$ cat src/rtl/axi4_lite_queued_write_master.sv
// Queued AXI4-Lite write master: request FIFO feeding independent AW/W channels, one outstanding write.
// Define AXI4_LITE_WR_ERR_CNT_EN to enable the saturating non-OKAY response counter on err_count.
module axi4_lite_queued_write_master #(
    parameter int unsigned ADDR_WIDTH = 32,
    parameter int unsigned DATA_WIDTH = 32,
    parameter int unsigned FIFO_DEPTH = 4,
    localparam int unsigned STRB_WIDTH = DATA_WIDTH / 8
) (
    input  logic                  clk,
    input  logic                  rst,
    input  logic                  write_start,
    input  logic [ADDR_WIDTH-1:0] write_addr,
    input  logic [DATA_WIDTH-1:0] write_data,
    input  logic [STRB_WIDTH-1:0] write_strobe,
    output logic                  write_ready,
    output logic                  write_busy,
    output logic                  resp_valid,
    output logic [1:0]            resp_code,
    output logic                  resp_error,
    output logic [7:0]            err_count,
    output logic [ADDR_WIDTH-1:0] M_AXI_AWADDR,
    output logic                  M_AXI_AWVALID,
    input  logic                  M_AXI_AWREADY,
    output logic [DATA_WIDTH-1:0] M_AXI_WDATA,
    output logic [STRB_WIDTH-1:0] M_AXI_WSTRB,
    output logic                  M_AXI_WVALID,
    input  logic                  M_AXI_WREADY,
    input  logic [1:0]            M_AXI_BRESP,
    input  logic                  M_AXI_BVALID,
    output logic                  M_AXI_BREADY
);

    localparam int unsigned PTR_W = (FIFO_DEPTH > 1) ? $clog2(FIFO_DEPTH) : 1;
    localparam int unsigned CNT_W = PTR_W + 1;
    localparam int unsigned ENT_W = ADDR_WIDTH + DATA_WIDTH + STRB_WIDTH;

    typedef enum logic [1:0] {
        ST_IDLE       = 2'd0,
        ST_ADDR_DATA  = 2'd1,
        ST_WAIT_BRESP = 2'd2
    } state_t;

    state_t                r_state;
    state_t                w_state_nxt;
    logic [ENT_W-1:0]      r_mem [FIFO_DEPTH];
    logic [PTR_W-1:0]      r_wr_ptr;
    logic [PTR_W-1:0]      r_rd_ptr;
    logic [CNT_W-1:0]      r_count;
    logic                  r_aw_pend;
    logic                  r_w_pend;
    logic                  w_aw_pend_nxt;
    logic                  w_w_pend_nxt;
    logic                  w_push;
    logic                  w_pop;
    logic                  w_b_hs;
    logic                  w_not_empty;
    logic [ENT_W-1:0]      w_head;
    logic [ADDR_WIDTH-1:0] r_awaddr;
    logic [DATA_WIDTH-1:0] r_wdata;
    logic [STRB_WIDTH-1:0] r_wstrb;
    logic                  r_resp_valid;
    logic [1:0]            r_resp_code;
    logic                  r_resp_error;

    assign write_ready = (r_count < CNT_W'(FIFO_DEPTH));
    assign w_not_empty = (r_count != '0);
    assign w_push      = write_start && write_ready;
    assign w_head      = r_mem[r_rd_ptr];

    // Request queue pointers and occupancy; pointers wrap naturally (power-of-two depth)
    always_ff @(posedge clk or posedge rst) begin
        if (rst) begin
            r_wr_ptr <= '0;
            r_rd_ptr <= '0;
            r_count  <= '0;
        end else begin
            if (w_push) r_wr_ptr <= r_wr_ptr + PTR_W'(1);
            if (w_pop)  r_rd_ptr <= r_rd_ptr + PTR_W'(1);
            case ({w_push, w_pop})
                2'b10:   r_count <= r_count + CNT_W'(1);
                2'b01:   r_count <= r_count - CNT_W'(1);
                default: r_count <= r_count;
            endcase
        end
    end

    always_ff @(posedge clk) begin
        if (w_push) r_mem[r_wr_ptr] <= {write_addr, write_data, write_strobe};
    end

    always_ff @(posedge clk or posedge rst) begin
        if (rst) r_state <= ST_IDLE;
        else     r_state <= w_state_nxt;
    end

    // Next state, queue pop and per-channel pending flags
    always_comb begin
        w_state_nxt   = r_state;
        w_pop         = 1'b0;
        w_b_hs        = 1'b0;
        w_aw_pend_nxt = r_aw_pend;
        w_w_pend_nxt  = r_w_pend;
        case (r_state)
            ST_IDLE: begin
                if (w_not_empty) begin
                    w_pop         = 1'b1;
                    w_aw_pend_nxt = 1'b1;
                    w_w_pend_nxt  = 1'b1;
                    w_state_nxt   = ST_ADDR_DATA;
                end
            end
            ST_ADDR_DATA: begin
                w_aw_pend_nxt = r_aw_pend && !M_AXI_AWREADY;
                w_w_pend_nxt  = r_w_pend && !M_AXI_WREADY;
                if (!w_aw_pend_nxt && !w_w_pend_nxt) w_state_nxt = ST_WAIT_BRESP;
            end
            ST_WAIT_BRESP: begin
                if (M_AXI_BVALID) begin
                    w_b_hs = 1'b1;
                    if (w_not_empty) begin
                        w_pop         = 1'b1;
                        w_aw_pend_nxt = 1'b1;
                        w_w_pend_nxt  = 1'b1;
                        w_state_nxt   = ST_ADDR_DATA;
                    end else begin
                        w_state_nxt = ST_IDLE;
                    end
                end
            end
            default: w_state_nxt = ST_IDLE;
        endcase
    end

    // Channel payload registers hold their last value after the handshake
    always_ff @(posedge clk or posedge rst) begin
        if (rst) begin
            r_aw_pend <= 1'b0;
            r_w_pend  <= 1'b0;
            r_awaddr  <= '0;
            r_wdata   <= '0;
            r_wstrb   <= '0;
        end else begin
            r_aw_pend <= w_aw_pend_nxt;
            r_w_pend  <= w_w_pend_nxt;
            if (w_pop) begin
                r_awaddr <= w_head[ENT_W-1 -: ADDR_WIDTH];
                r_wdata  <= w_head[STRB_WIDTH +: DATA_WIDTH];
                r_wstrb  <= w_head[STRB_WIDTH-1:0];
            end
        end
    end

    always_ff @(posedge clk or posedge rst) begin
        if (rst) begin
            r_resp_valid <= 1'b0;
            r_resp_code  <= 2'b00;
            r_resp_error <= 1'b0;
        end else begin
            r_resp_valid <= w_b_hs;
            r_resp_error <= w_b_hs && (M_AXI_BRESP != 2'b00);
            if (w_b_hs) r_resp_code <= M_AXI_BRESP;
        end
    end

`ifdef AXI4_LITE_WR_ERR_CNT_EN
    logic [7:0] r_err_count;

    always_ff @(posedge clk or posedge rst) begin
        if (rst) begin
            r_err_count <= 8'h00;
        end else if (r_resp_valid && r_resp_error && (r_err_count != 8'hFF)) begin
            r_err_count <= r_err_count + 8'd1;
        end
    end

    assign err_count = r_err_count;
`else
    assign err_count = 8'h00;
`endif

    assign write_busy    = w_not_empty || (r_state != ST_IDLE);
    assign resp_valid    = r_resp_valid;
    assign resp_code     = r_resp_code;
    assign resp_error    = r_resp_error;
    assign M_AXI_AWADDR  = r_awaddr;
    assign M_AXI_AWVALID = r_aw_pend;
    assign M_AXI_WDATA   = r_wdata;
    assign M_AXI_WSTRB   = r_wstrb;
    assign M_AXI_WVALID  = r_w_pend;
    assign M_AXI_BREADY  = (r_state == ST_WAIT_BRESP);

endmodule

$ cat config.mk
export PLATFORM = asap7
export DESIGN_NAME = axi4_lite_queued_write_master
export DESIGN_NICKNAME = d
export VERILOG_FILES = /design/src/rtl/axi4_lite_queued_write_master.sv
export SDC_FILE = /design/constraint.sdc
export NUM_CORES = 1
export LEC_CHECK = 0
export ABC_AREA = 1
export BUFFER_PORTS_ARGS = -buffer_cell BUFx2_ASAP7_75t_R
export CAP_MARGIN = 20
export CORE_UTILIZATION = 55
export CORNER = TC
export CTS_CLUSTER_SIZE = 8
export DETAILED_ROUTE_END_ITERATION = 10
export PLACE_DENSITY_LB_ADDON = 0.3
export SETUP_SLACK_MARGIN = 40.0
export SLEW_MARGIN = 20
export SYNTH_ARGS = -nofsm -noshare
export SYNTH_HDL_FRONTEND = slang
export SYNTH_SLANG_ARGS = --single-unit
$ cat constraint.sdc
# times in ps, capacitances in fF
create_clock -name clk -period 535 [get_ports clk]
set_clock_uncertainty 5 [all_clocks]
set_input_delay 80.25 -clock clk [delete_from_list [all_inputs] [get_ports clk]]
set_output_delay 80.25 -clock clk [all_outputs]
set_load 2 [all_outputs]
==> impl_metrics.py, run 1 <==
metrics = {
    "route": {
        "wl_m2_um": 1640,
        "drc": 0,
        "firstDrtPassIters": 4,
        "route.m3.wl_um": 2080,
        "wl_m4_um": 378,
        "vias": 14966,
        "routed_via_density": 6.87,
        "routed_wl_um": 4250,
        "drt_iter0_markers": 301,
        "ant_nets": 0,
        "wl_per_cell_um": 1.95,
    },
    "setup_path": {
        "rr_endpoint": "r_mem[3][54]$_DFFE_PP_",
        "start_kind": "register",
        "path_depth": 6,
        "reg2reg_from": "r_count[2]$_DFFE_PP0P_",
        "cp-startpoint": "r_count[2]$_DFFE_PP0P_",
        "crit_required_ps": 616,
        "crit_arrival_ps": 453,
        "critical_path_class": "register to register",
        "cp_max_fo": 60,
        "crit_family": "simple AND/OR/NAND/NOR gates",
        "r2r_cells": 6,
        "r2r_slack_ps": 163,
        "slowest_delay_ps": 76,
        "timing.critical_path.slowest_stage_cell": "DFFASRHQNx1",
        "worst-path-buf-inv": 2,
        "crit_chain": "AND2x4 > INVx3 > OR3x1 > BUFx6f > NAND2x1 > OA21x2",
        "endpoint_kind": "register",
    },
    "placement": {
        "place.gp.congestion": 0.532,
        "port_buffers": 152,
        "hpwl_um": 2460,
        "dp_cells": 2013,
    },
    "min_path": {
        "hold_start": "M_AXI_BRESP[1]",
        "hold_end": "resp_error$_DFF_PP0_",
        "whs_path_depth": 3,
        "hold_path.class": "input port to register",
    },
    "finish": {
        "multiInputGateArea_um2": 101,
        "fin_cells": 2178,
        "regArea_um2": 111,
        "layout_common_cells": "380 x AO21x1, 332 x NOR2x1, 272 x DFFHQNx1",
        "layout_commonest_cell": "AO21x1",
        "syn_to_final_growth_pct": 12.1,
        "drive_above_1_share": 0.266,
        "fill_cells": 2168,
        "nNetsFinal": 2068,
        "diodes": 0,
    },
    "clocking": {
        "path_clk_slew_ps": 15,
        "root_buffer": "BUFx4",
        "cts_buffers": 50,
        "cts_tree": "built",
        "clock_latency_ps": 104,
        "postCtsSetupRepairBufs": 0,
        "clock-sinks": 355,
        "h-tree-depth": 2,
        "cts_buffer_depth": 3,
    },
    "synthesis": {
        "synth_xor_xnor_area_share": 0.00279,
        "synth.distinct_cells": 28,
        "synthAdderAreaFrac": 0,
        "syn_inst": 1733,
        "yosys-top-cells-area": "DFFHQNx1 34%, AO21x1 14%, DFFASRHQNx1 14%, NOR2x1 13%, OA21x2 8.0%",
        "synth-simple-area-share": 0.202,
        "ys_ff_latch": 355,
        "synth_area_leader_cell": "DFFHQNx1",
        "synth_area_um2": 230,
        "ys_warn_count": 1,
        "synth_comb_area_leader": "compound AO/OA/AOI/OAI gates",
        "yosysSeqAreaShare": 0.482,
        "synth_top_area_share": 0.345,
        "synth_compound_area_frac": 0.236,
        "postSynthAreaPerCell_um2": 0.133,
    },
    "grt": {
        "grtUsagem4": 0.0277,
        "grt_pass1_vias": 14270,
        "grt_max_degree": 182,
        "grt-busiest-layer": "M2",
        "grt_first_pass_wirelength_um": 6910,
        "gr-total-overflow": 0,
        "use_m2": 0.232,
        "groute.layer.m3.usage": 0.211,
        "track_usage": 0.102,
    },
    "floorplanning": {
        "start_util": 0.556,
        "die_y_um": 22.4,
        "die_x_um": 22.4,
        "io_pins": 161,
        "dieArea_um2": 504,
        "rows": 75,
        "coreArea_um2": 413,
    },
    "sta": {
        "fin_tns_setup_ps": 0,
        "max_clock_freq_mhz": 2690,
        "layout_min_cycle_time_ps": 372,
        "hold_viol_final": 0,
        "worstMarginPinSlew_ps": 270,
        "setup_violations": 0,
        "max_slew_margin": 0.157,
        "hold_ws_ps": 12.3,
        "rsz0062_at_grt": "false",
        "timing.final.crit_share": 0.696,
        "report.final.slew_viol_count": 0,
    },
    "run_status": {
        "outcome": "completed",
    },
    "flow_run": {
        "maxCapViolCount": 0,
    },
    "power": {
        "leakagePower_nw": 192,
        "vdd_drop_max_mv": 8.74,
        "powerDensity_nw_per_um2": 17100,
    },
}
## worst register-to-register path: cells and delay by family, from the launching register on
family | cells | stage delay, ps
flip-flops | 1 | 76
buffers and inverters | 2 | 66
AO/OA/AOI/OAI | 1 | 27
AND/OR/NAND/NOR | 3 | 181
## per-layer routing
metal | vias to the layer above | share of wire
M1 | 5995 | -
M6 | 0 | 0
M5 | 0 | 0.037
M3 | 736 | 0.49
M7 | - | 0
M2 | 8069 | 0.39
M4 | 166 | 0.089
## what timing repair did
| item | CTS | global route |
|---|---|---|
| resized for setup | 0 | 0 |
| hold endpoints to repair | 276 | 11 |
| hold buffers | 72 | 3 |
## layout make-up
| cell class | instances | share of cell area |
|---|---|---|
| flip-flops and latches | 355 | 0.430 |
| multi-input cells | 1113 | 0.394 |
| repair buffers | 246 | 0.0756 |
| clock buffers | 87 | 0.0448 |
| inverters | 135 | 0.0233 |
| well taps | 150 | 0.0170 |
| tie cells | 91 | 0.0154 |
| clock inverters | 1 | 0.000283 |
## flip-flops by register name, indices dropped and copies added (netlist names)
name	count
r_mem	272
M_AXI_AWADDR	32
M_AXI_WDATA	32
M_AXI_WSTRB	4
r_count	3
r_rd_ptr	2
r_state	2
r_wr_ptr	2
resp_code	2
M_AXI_AWVALID	1
M_AXI_WVALID	1
resp_error	1
resp_valid	1
## logic make-up (layout without fill, tap and decap cells)
kind of cell | Yosys count | after routing
simple gates | 527 | 527
other cells | 2 | 91
xor+xnor | 4 | 4
buf+inv | 263 | 469
flops | 355 | 355
compound gates | 582 | 582
## worst max-delay path by stage
stage                                        endpoint  slack (ps)
final                          r_mem[3][54]$_DFFE_PP_         163
after global routing                     M_AXI_BREADY         163
after CTS                                M_AXI_BREADY         174
after global placement         r_mem[3][43]$_DFFE_PP_         182
after floorplan           M_AXI_AWADDR[0]$_DFFE_PP0P_         232
after detailed placement       r_mem[3][54]$_DFFE_PP_         181
## cell usage after synthesis, drive strengths merged
library cell and n:
NAND2 166, AOI22 2, OA31 1, TIEHI 1, NOR2 332, DFFHQN 272
INV 135, TIELO 1, OR3 4, AND3 5, NAND3 3, XOR2 4
NOR3 1, AO32 1, OR2 3, OA21 180, AOI21 4, DFFASRHQN 83
AO21 380, BUF 128, AND2 13, OAI21 14
## power by group
part	internal, W	leakage (nW)	switching, W
registers	0.00148	76.3	0.000297
clock network	0.000388	14.8	0.000278
logic	0.00102	101	0.000930
total	0.00289	192	0.00151
## through the flow
step           setup WS (ps)   util  power (W)  instance area, µm²
2_1_floorplan            232      -    0.00352                 234
3_3_place_gp             182  0.581    0.00371                 240
3_5_place_dp             181  0.581    0.00373                 240
4_1_cts                  174  0.621    0.00440                 257
5_1_grt                  163  0.623    0.00456                 258
6_report                 163  0.623    0.00439                 258
No activity file was read; power rests on OpenSTA's default activity.
==> run 2, diff against run 1 <==
==> constraint.sdc (replaced) <==
# times in ps, capacitances in fF
create_clock -name clk -period 350 [get_ports clk]
set_clock_uncertainty 5 [all_clocks]
set_input_delay 52.5 -clock clk [delete_from_list [all_inputs] [get_ports clk]]
set_output_delay 52.5 -clock clk [all_outputs]
set_load 2 [all_outputs]
==> run 2 against run 1 <==
  * The flow now finishes with violations (max-slew violations, negative setup slack)
  * Routed wire length up 6.1%
  * Final cell count rose by 8.2%
  * Design area increased by 6.5%
  * Die area is the same
  * Combinational power increased by 63%
  * Core utilization increased by 4.1 points
  * Register-to-register slack lost 240 ps
  * Setup slack got worse by 240 ps
  * Clock power rose by 50%
  * Flip-flop and latch count unchanged
  * Via count grew 5.9%
  * Critical path type unchanged
  * Largest power group unchanged
  * Highest routed layer unchanged
==> impl_metrics.py, run 2 (synthesis gave the netlist of run 1 again) <==
metrics = {
    "setup_path": {
        "crit_chain": "BUFx24 > AND2x2 > AO21x1 > OAI21x1 > AO21x1",
        "r2r_cells": 5,
        "timing.critical_path.slowest_stage_cell": "AND2x2",
        "crit_required_ps": 427,
        "crit_arrival_ps": 500,
        "cp_max_fo": 181,
        "critical_path_class": "register to register",
        "slowest_delay_ps": 82,
        "endpoint_kind": "register",
        "start_kind": "register",
        "cp_common_cell": "AO21x1",
    },
    "floorplanning": {
        "die_x_um": 22.4,
        "die_y_um": 22.4,
        "coreArea_um2": 413,
        "io_pins": 161,
        "dieArea_um2": 504,
        "rows": 75,
        "start_util": 0.556,
    },
    "run_status": {
        "violations": "max-slew violations, negative setup slack",
        "outcome": "finished, violations left",
    },
    "finish": {
        "layout_common_cells": "410 x BUFx2, 380 x AO21x1, 327 x NOR2x1",
        "diodes": 0,
        "layout_commonest_cell": "BUFx2",
        "largest_reg_flops": 272,
        "regMostFlops": "r_mem",
        "drive_above_1_share": 0.336,
        "syn_to_final_growth_pct": 19.4,
        "nNetsFinal": 2253,
        "fin_cells": 2357,
    },
    "grt": {
        "track_usage": 0.103,
        "grt_max_degree": 182,
        "grt_pass1_vias": 14774,
        "grt_first_pass_wirelength_um": 7000,
        "gr-total-overflow": 0,
    },
    "clocking": {
        "cts_tree": "built",
        "clock_latency_ps": 104,
        "cts_buffers": 50,
        "h-tree-depth": 2,
        "path_clk_slew_ps": 14,
        "cts_buffer_depth": 3,
        "clock-sinks": 355,
        "root_buffer": "BUFx4",
    },
    "min_path": {
        "whs_path_depth": 4,
        "hold_path.class": "input port to register",
    },
    "route": {
        "wl_per_cell_um": 1.91,
        "vias": 15843,
        "routed_via_density": 6.72,
        "drt_iter0_markers": 247,
        "firstDrtPassIters": 5,
        "drc": 0,
        "routed_wl_um": 4510,
        "ant_nets": 0,
    },
    "sta": {
        "report.final.slew_viol_count": 62,
        "worstMarginPinSlew_ps": 399,
        "max_clock_freq_mhz": 2370,
        "rsz0062_at_grt": "true",
        "timing.final.crit_share": 1.21,
        "layout_min_cycle_time_ps": 423,
        "setup_slack_ps": -72.6,
        "max_slew_margin": -0.246,
        "hold_viol_final": 0,
        "hold_ws_ps": 8.08,
        "setup_violations": 28,
        "fin_tns_setup_ps": -851,
    },
    "placement": {
        "dp_cells": 2027,
        "place_ws_ps": 43.1,
        "place.gp.congestion": 0.539,
        "port_buffers": 152,
        "hpwl_um": 2610,
    },
    "power": {
        "vdd_drop_max_mv": 9.36,
        "leakagePower_nw": 215,
        "powerDensity_nw_per_um2": 25100,
    },
    "flow_run": {
        "maxCapViolCount": 0,
    },
}
-- run 2: per-stage QoR --
stage | power [W] | cell area (µm²) | utilization
floorplan | 0.00538 | 234 | -
global placement | 0.00571 | 243 | 0.587
detailed placement | 0.00575 | 243 | 0.587
CTS | 0.00681 | 267 | 0.646
global route | 0.00714 | 275 | 0.664
finish | 0.00689 | 275 | 0.664
-- run 2: area by class of cell --
type,count,area [µm²]
Sequential cell,355,111
Clock buffer,81,11.1
Tie cell,91,3.98
Inverter,135,6.02
Multi-Input combinational cell,1113,103
Clock inverter,1,0.0729
Fill cell,2135,139
Timing Repair Buffer,431,35.6
Tap cell,150,4.37
-- run 2: power breakdown --
part	internal, W	switching, W
clock network	0.000576	0.000422
registers	0.00227	0.000454
logic	0.00169	0.00148
total	0.00453	0.00236
-- run 2: critical path: cells and delay by family, from the launching register on --
family | cells | cell delay (ps)
buf+inv | 1 | 51
flops | 1 | 76
compound gates | 3 | 59
simple gates | 1 | 82
-- run 2: layer usage --
layer	GRT usage	up-vias	share of wire	routed length (µm)
M7	0	-	0	0
M6	0	0	0	0
M5	0.0254	0	0.032	143
M4	0.0270	153	0.083	374
M3	0.215	766	0.50	2230
M2	0.236	8565	0.39	1760
M1	-	6359	-	-
-- run 2: repair_timing --
action,4_1_cts,5_1_grt
hold buffers,172,58
cloned,0,5
setup buffers,7,6
resized for setup,0,30
pin swaps,0,4
hold endpoints to repair,320,145
endpoints found under the setup margin,2,107
-- run 2: path summary, 6_finish.rpt --
check	to	from	slack, ps
max reg2reg	M_AXI_AWADDR[27]$_DFFE_PP0P_	r_rd_ptr[1]$_DFFE_PP0P_	-73
max	M_AXI_AWADDR[27]$_DFFE_PP0P_	r_rd_ptr[1]$_DFFE_PP0P_	-73
min	r_mem[2][26]$_DFFE_PP_	write_data[22]	8
min in group asynchronous	M_AXI_AWADDR[18]$_DFFE_PP0P_	rst	21
max in group asynchronous	M_AXI_AWADDR[29]$_DFFE_PP0P_	rst	229
min reg2reg	M_AXI_AWVALID$_DFFE_PP0P_	M_AXI_AWVALID$_DFFE_PP0P_	57
==> run 3, diff against run 2 <==
--- a/config.mk
+++ b/config.mk
@@ -8,7 +8,7 @@
 export ABC_AREA = 1
 export BUFFER_PORTS_ARGS = -buffer_cell BUFx2_ASAP7_75t_R
 export CAP_MARGIN = 20
-export CORE_UTILIZATION = 55
+export CORE_UTILIZATION = 54
 export CORNER = TC
 export CTS_CLUSTER_SIZE = 8
 export DETAILED_ROUTE_END_ITERATION = 10
==> constraint.sdc (replaced) <==
# times in ps, capacitances in fF
create_clock -name clk -period 360 [get_ports clk]
set_clock_uncertainty 5 [all_clocks]
set_input_delay 54 -clock clk [delete_from_list [all_inputs] [get_ports clk]]
set_output_delay 54 -clock clk [all_outputs]
set_load 2 [all_outputs]
==> run 3 against run 2 <==
  * The flow now finishes without violations
  * Flip-flop and latch count unchanged
  * Power shrank 4.5%
  * Final cell count decreased by 2.3%
  * Global-route usage shrank 0.22 points
  * Largest cell class unchanged
==> impl_metrics.py, run 3 (synthesis gave the netlist of run 1 again) <==
metrics = {
    "sta": {
        "report.final.slew_viol_count": 0,
        "rsz0062_at_grt": "true",
        "max_slew_margin": 0.474,
        "timing.final.crit_share": 0.876,
        "hold_viol_final": 0,
        "fin_tns_setup_ps": 0,
        "setup_slack_ps": 44.6,
        "layout_min_cycle_time_ps": 315,
        "max_clock_freq_mhz": 3170,
        "worstMarginPinSlew_ps": 168,
        "setup_violations": 0,
    },
    "setup_path": {
        "endpoint_kind": "register",
        "cp_max_fo": 62,
        "r2r_cells": 7,
        "timing.critical_path.slowest_stage_cell": "DFFASRHQNx1",
        "r2r_slack_ps": 45,
        "cp_common_cell": "NOR2x1",
        "crit_arrival_ps": 403,
        "crit_chain": "BUFx3 > NAND2x1 > OAI21x1 > NOR2x1 > BUFx10 > NOR2x1 > AO21x1",
        "slowest_delay_ps": 66,
        "critical_path_class": "register to register",
        "rr_endpoint": "M_AXI_AWADDR[4]$_DFFE_PP0P_",
        "reg2reg_from": "r_count[0]$_DFFE_PP0P_",
        "crit_required_ps": 448,
        "start_kind": "register",
    },
    "route": {
        "wl_m4_um": 336,
        "drc": 0,
        "vias": 15384,
        "wl_m2_um": 1740,
        "routed_wl_um": 4340,
        "wl_per_cell_um": 1.88,
        "drt_iter0_markers": 285,
        "firstDrtPassIters": 4,
        "ant_nets": 0,
        "routed_via_density": 6.68,
        "route.m3.wl_um": 2100,
    },
    "min_path": {
        "hold_path.class": "input port to register",
        "hold_end": "r_mem[2][56]$_DFFE_PP_",
        "hold_start": "write_addr[20]",
        "whs_path_depth": 4,
    },
    "grt": {
        "gr-total-overflow": 0,
        "grt_first_pass_wirelength_um": 6910,
        "grt_max_degree": 182,
        "grt_pass1_vias": 14533,
        "track_usage": 0.101,
    },
    "placement": {
        "hpwl_um": 2530,
        "place_ws_ps": 66.5,
        "place.gp.congestion": 0.529,
        "port_buffers": 152,
    },
    "finish": {
        "regMostFlops": "r_mem",
        "drive_above_1_share": 0.310,
        "fill_cells": 2200,
        "nNetsFinal": 2196,
        "multiInputGateArea_um2": 102,
        "layout_common_cells": "380 x AO21x1, 366 x BUFx2, 332 x NOR2x1",
        "syn_to_final_growth_pct": 16.5,
        "layout_commonest_cell": "AO21x1",
        "diodes": 0,
        "regArea_um2": 111,
        "largest_reg_flops": 272,
    },
    "floorplanning": {
        "die_x_um": 22.6,
        "dieArea_um2": 512,
        "start_util": 0.545,
        "die_y_um": 22.6,
        "io_pins": 161,
        "coreArea_um2": 422,
        "rows": 76,
    },
    "clocking": {
        "clock_latency_ps": 104,
        "cts_tree": "built",
        "h-tree-depth": 2,
        "clock-sinks": 355,
        "cts_buffers": 50,
        "cts_buffer_depth": 3,
        "path_clk_slew_ps": 15,
        "root_buffer": "BUFx4",
    },
    "power": {
        "vdd_drop_max_mv": 9.23,
        "leakagePower_nw": 204,
        "powerDensity_nw_per_um2": 24600,
        "power_w": 0.00658,
    },
    "run_status": {
        "outcome": "completed",
    },
    "flow_run": {
        "maxCapViolCount": 0,
    },
}
==> run 3: cell types whose count changed in the layout (fill, tap and decap cells not counted), sizes merged <==
cell	change
BUF	-57
==> run 3: stage by stage <==
stage          cell area, µm²   util  cells  hold slack [ps]
3_3_place_gp              242  0.573   2023             55.3
2_1_floorplan             234      -   1822             53.5
6_report                  268  0.635   2302             6.66
3_5_place_dp              242  0.573   2023             56.0
5_1_grt                   268  0.635   2302          -0.0366
4_1_cts                   264  0.626   2261           0.0597
==> run 3: worst max path at each step <==
stage | startpoint | cells after the start | to | slack [ps]
after floorplan | rst | 1 | M_AXI_AWADDR[0]$_DFFE_PP0P_ | 84
after global placement | r_count[2]$_DFFE_PP0P_ | 6 | r_mem[0][58]$_DFFE_PP_ | 69
after detailed placement | r_count[2]$_DFFE_PP0P_ | 6 | r_mem[0][58]$_DFFE_PP_ | 66
after CTS | r_state[0]$_DFFE_PP0P_ | 4 | write_busy | 44
after global routing | r_count[2]$_DFFE_PP0P_ | 7 | r_mem[0][65]$_DFFE_PP_ | 39
final | r_count[0]$_DFFE_PP0P_ | 7 | M_AXI_AWADDR[4]$_DFFE_PP0P_ | 45
==> run 3: where the power goes <==
group	internal [W]	switching, W	leakage [nW]
Clock	0.000560	0.000409	14.4
Combinational	0.00156	0.00141	114
Sequential	0.00221	0.000435	76.3
Total	0.00433	0.00225	204
==> run 3: final cells by class <==
class,instances,share of cell area
clock buffer,81,0.0415
clock inverter,1,0.000272
inverter,135,0.0226
multi-input combinational,1113,0.379
sequential,355,0.414
tap,152,0.0165
tie,91,0.0149
timing repair buffer,374,0.111
==> run 3: timing repair <==
action,4_1_cts,5_1_grt
pin swaps,1,2
resized for setup,0,7
endpoints found under the setup margin,2,34
gates cloned,0,1
hold buffers,152,35
setup buffers,4,5
hold endpoints to repair,307,69
==> run 3: routing by layer <==
layer  up-vias  track usage  share of wire
M3         671        0.204           0.49
M6           0            0              0
M5           0       0.0292          0.036
M4         163       0.0235          0.077
M2        8305        0.237           0.40
M1        6245            -              -
M7           -            0              0
==> run 3: critical path, delay by kind of cell, from the launching register on <==
kind	cells	cell delay, ps
buffers and inverters	2	68
flip-flops	1	66
AND/OR/NAND/NOR	3	74
AO/OA/AOI/OAI	2	42
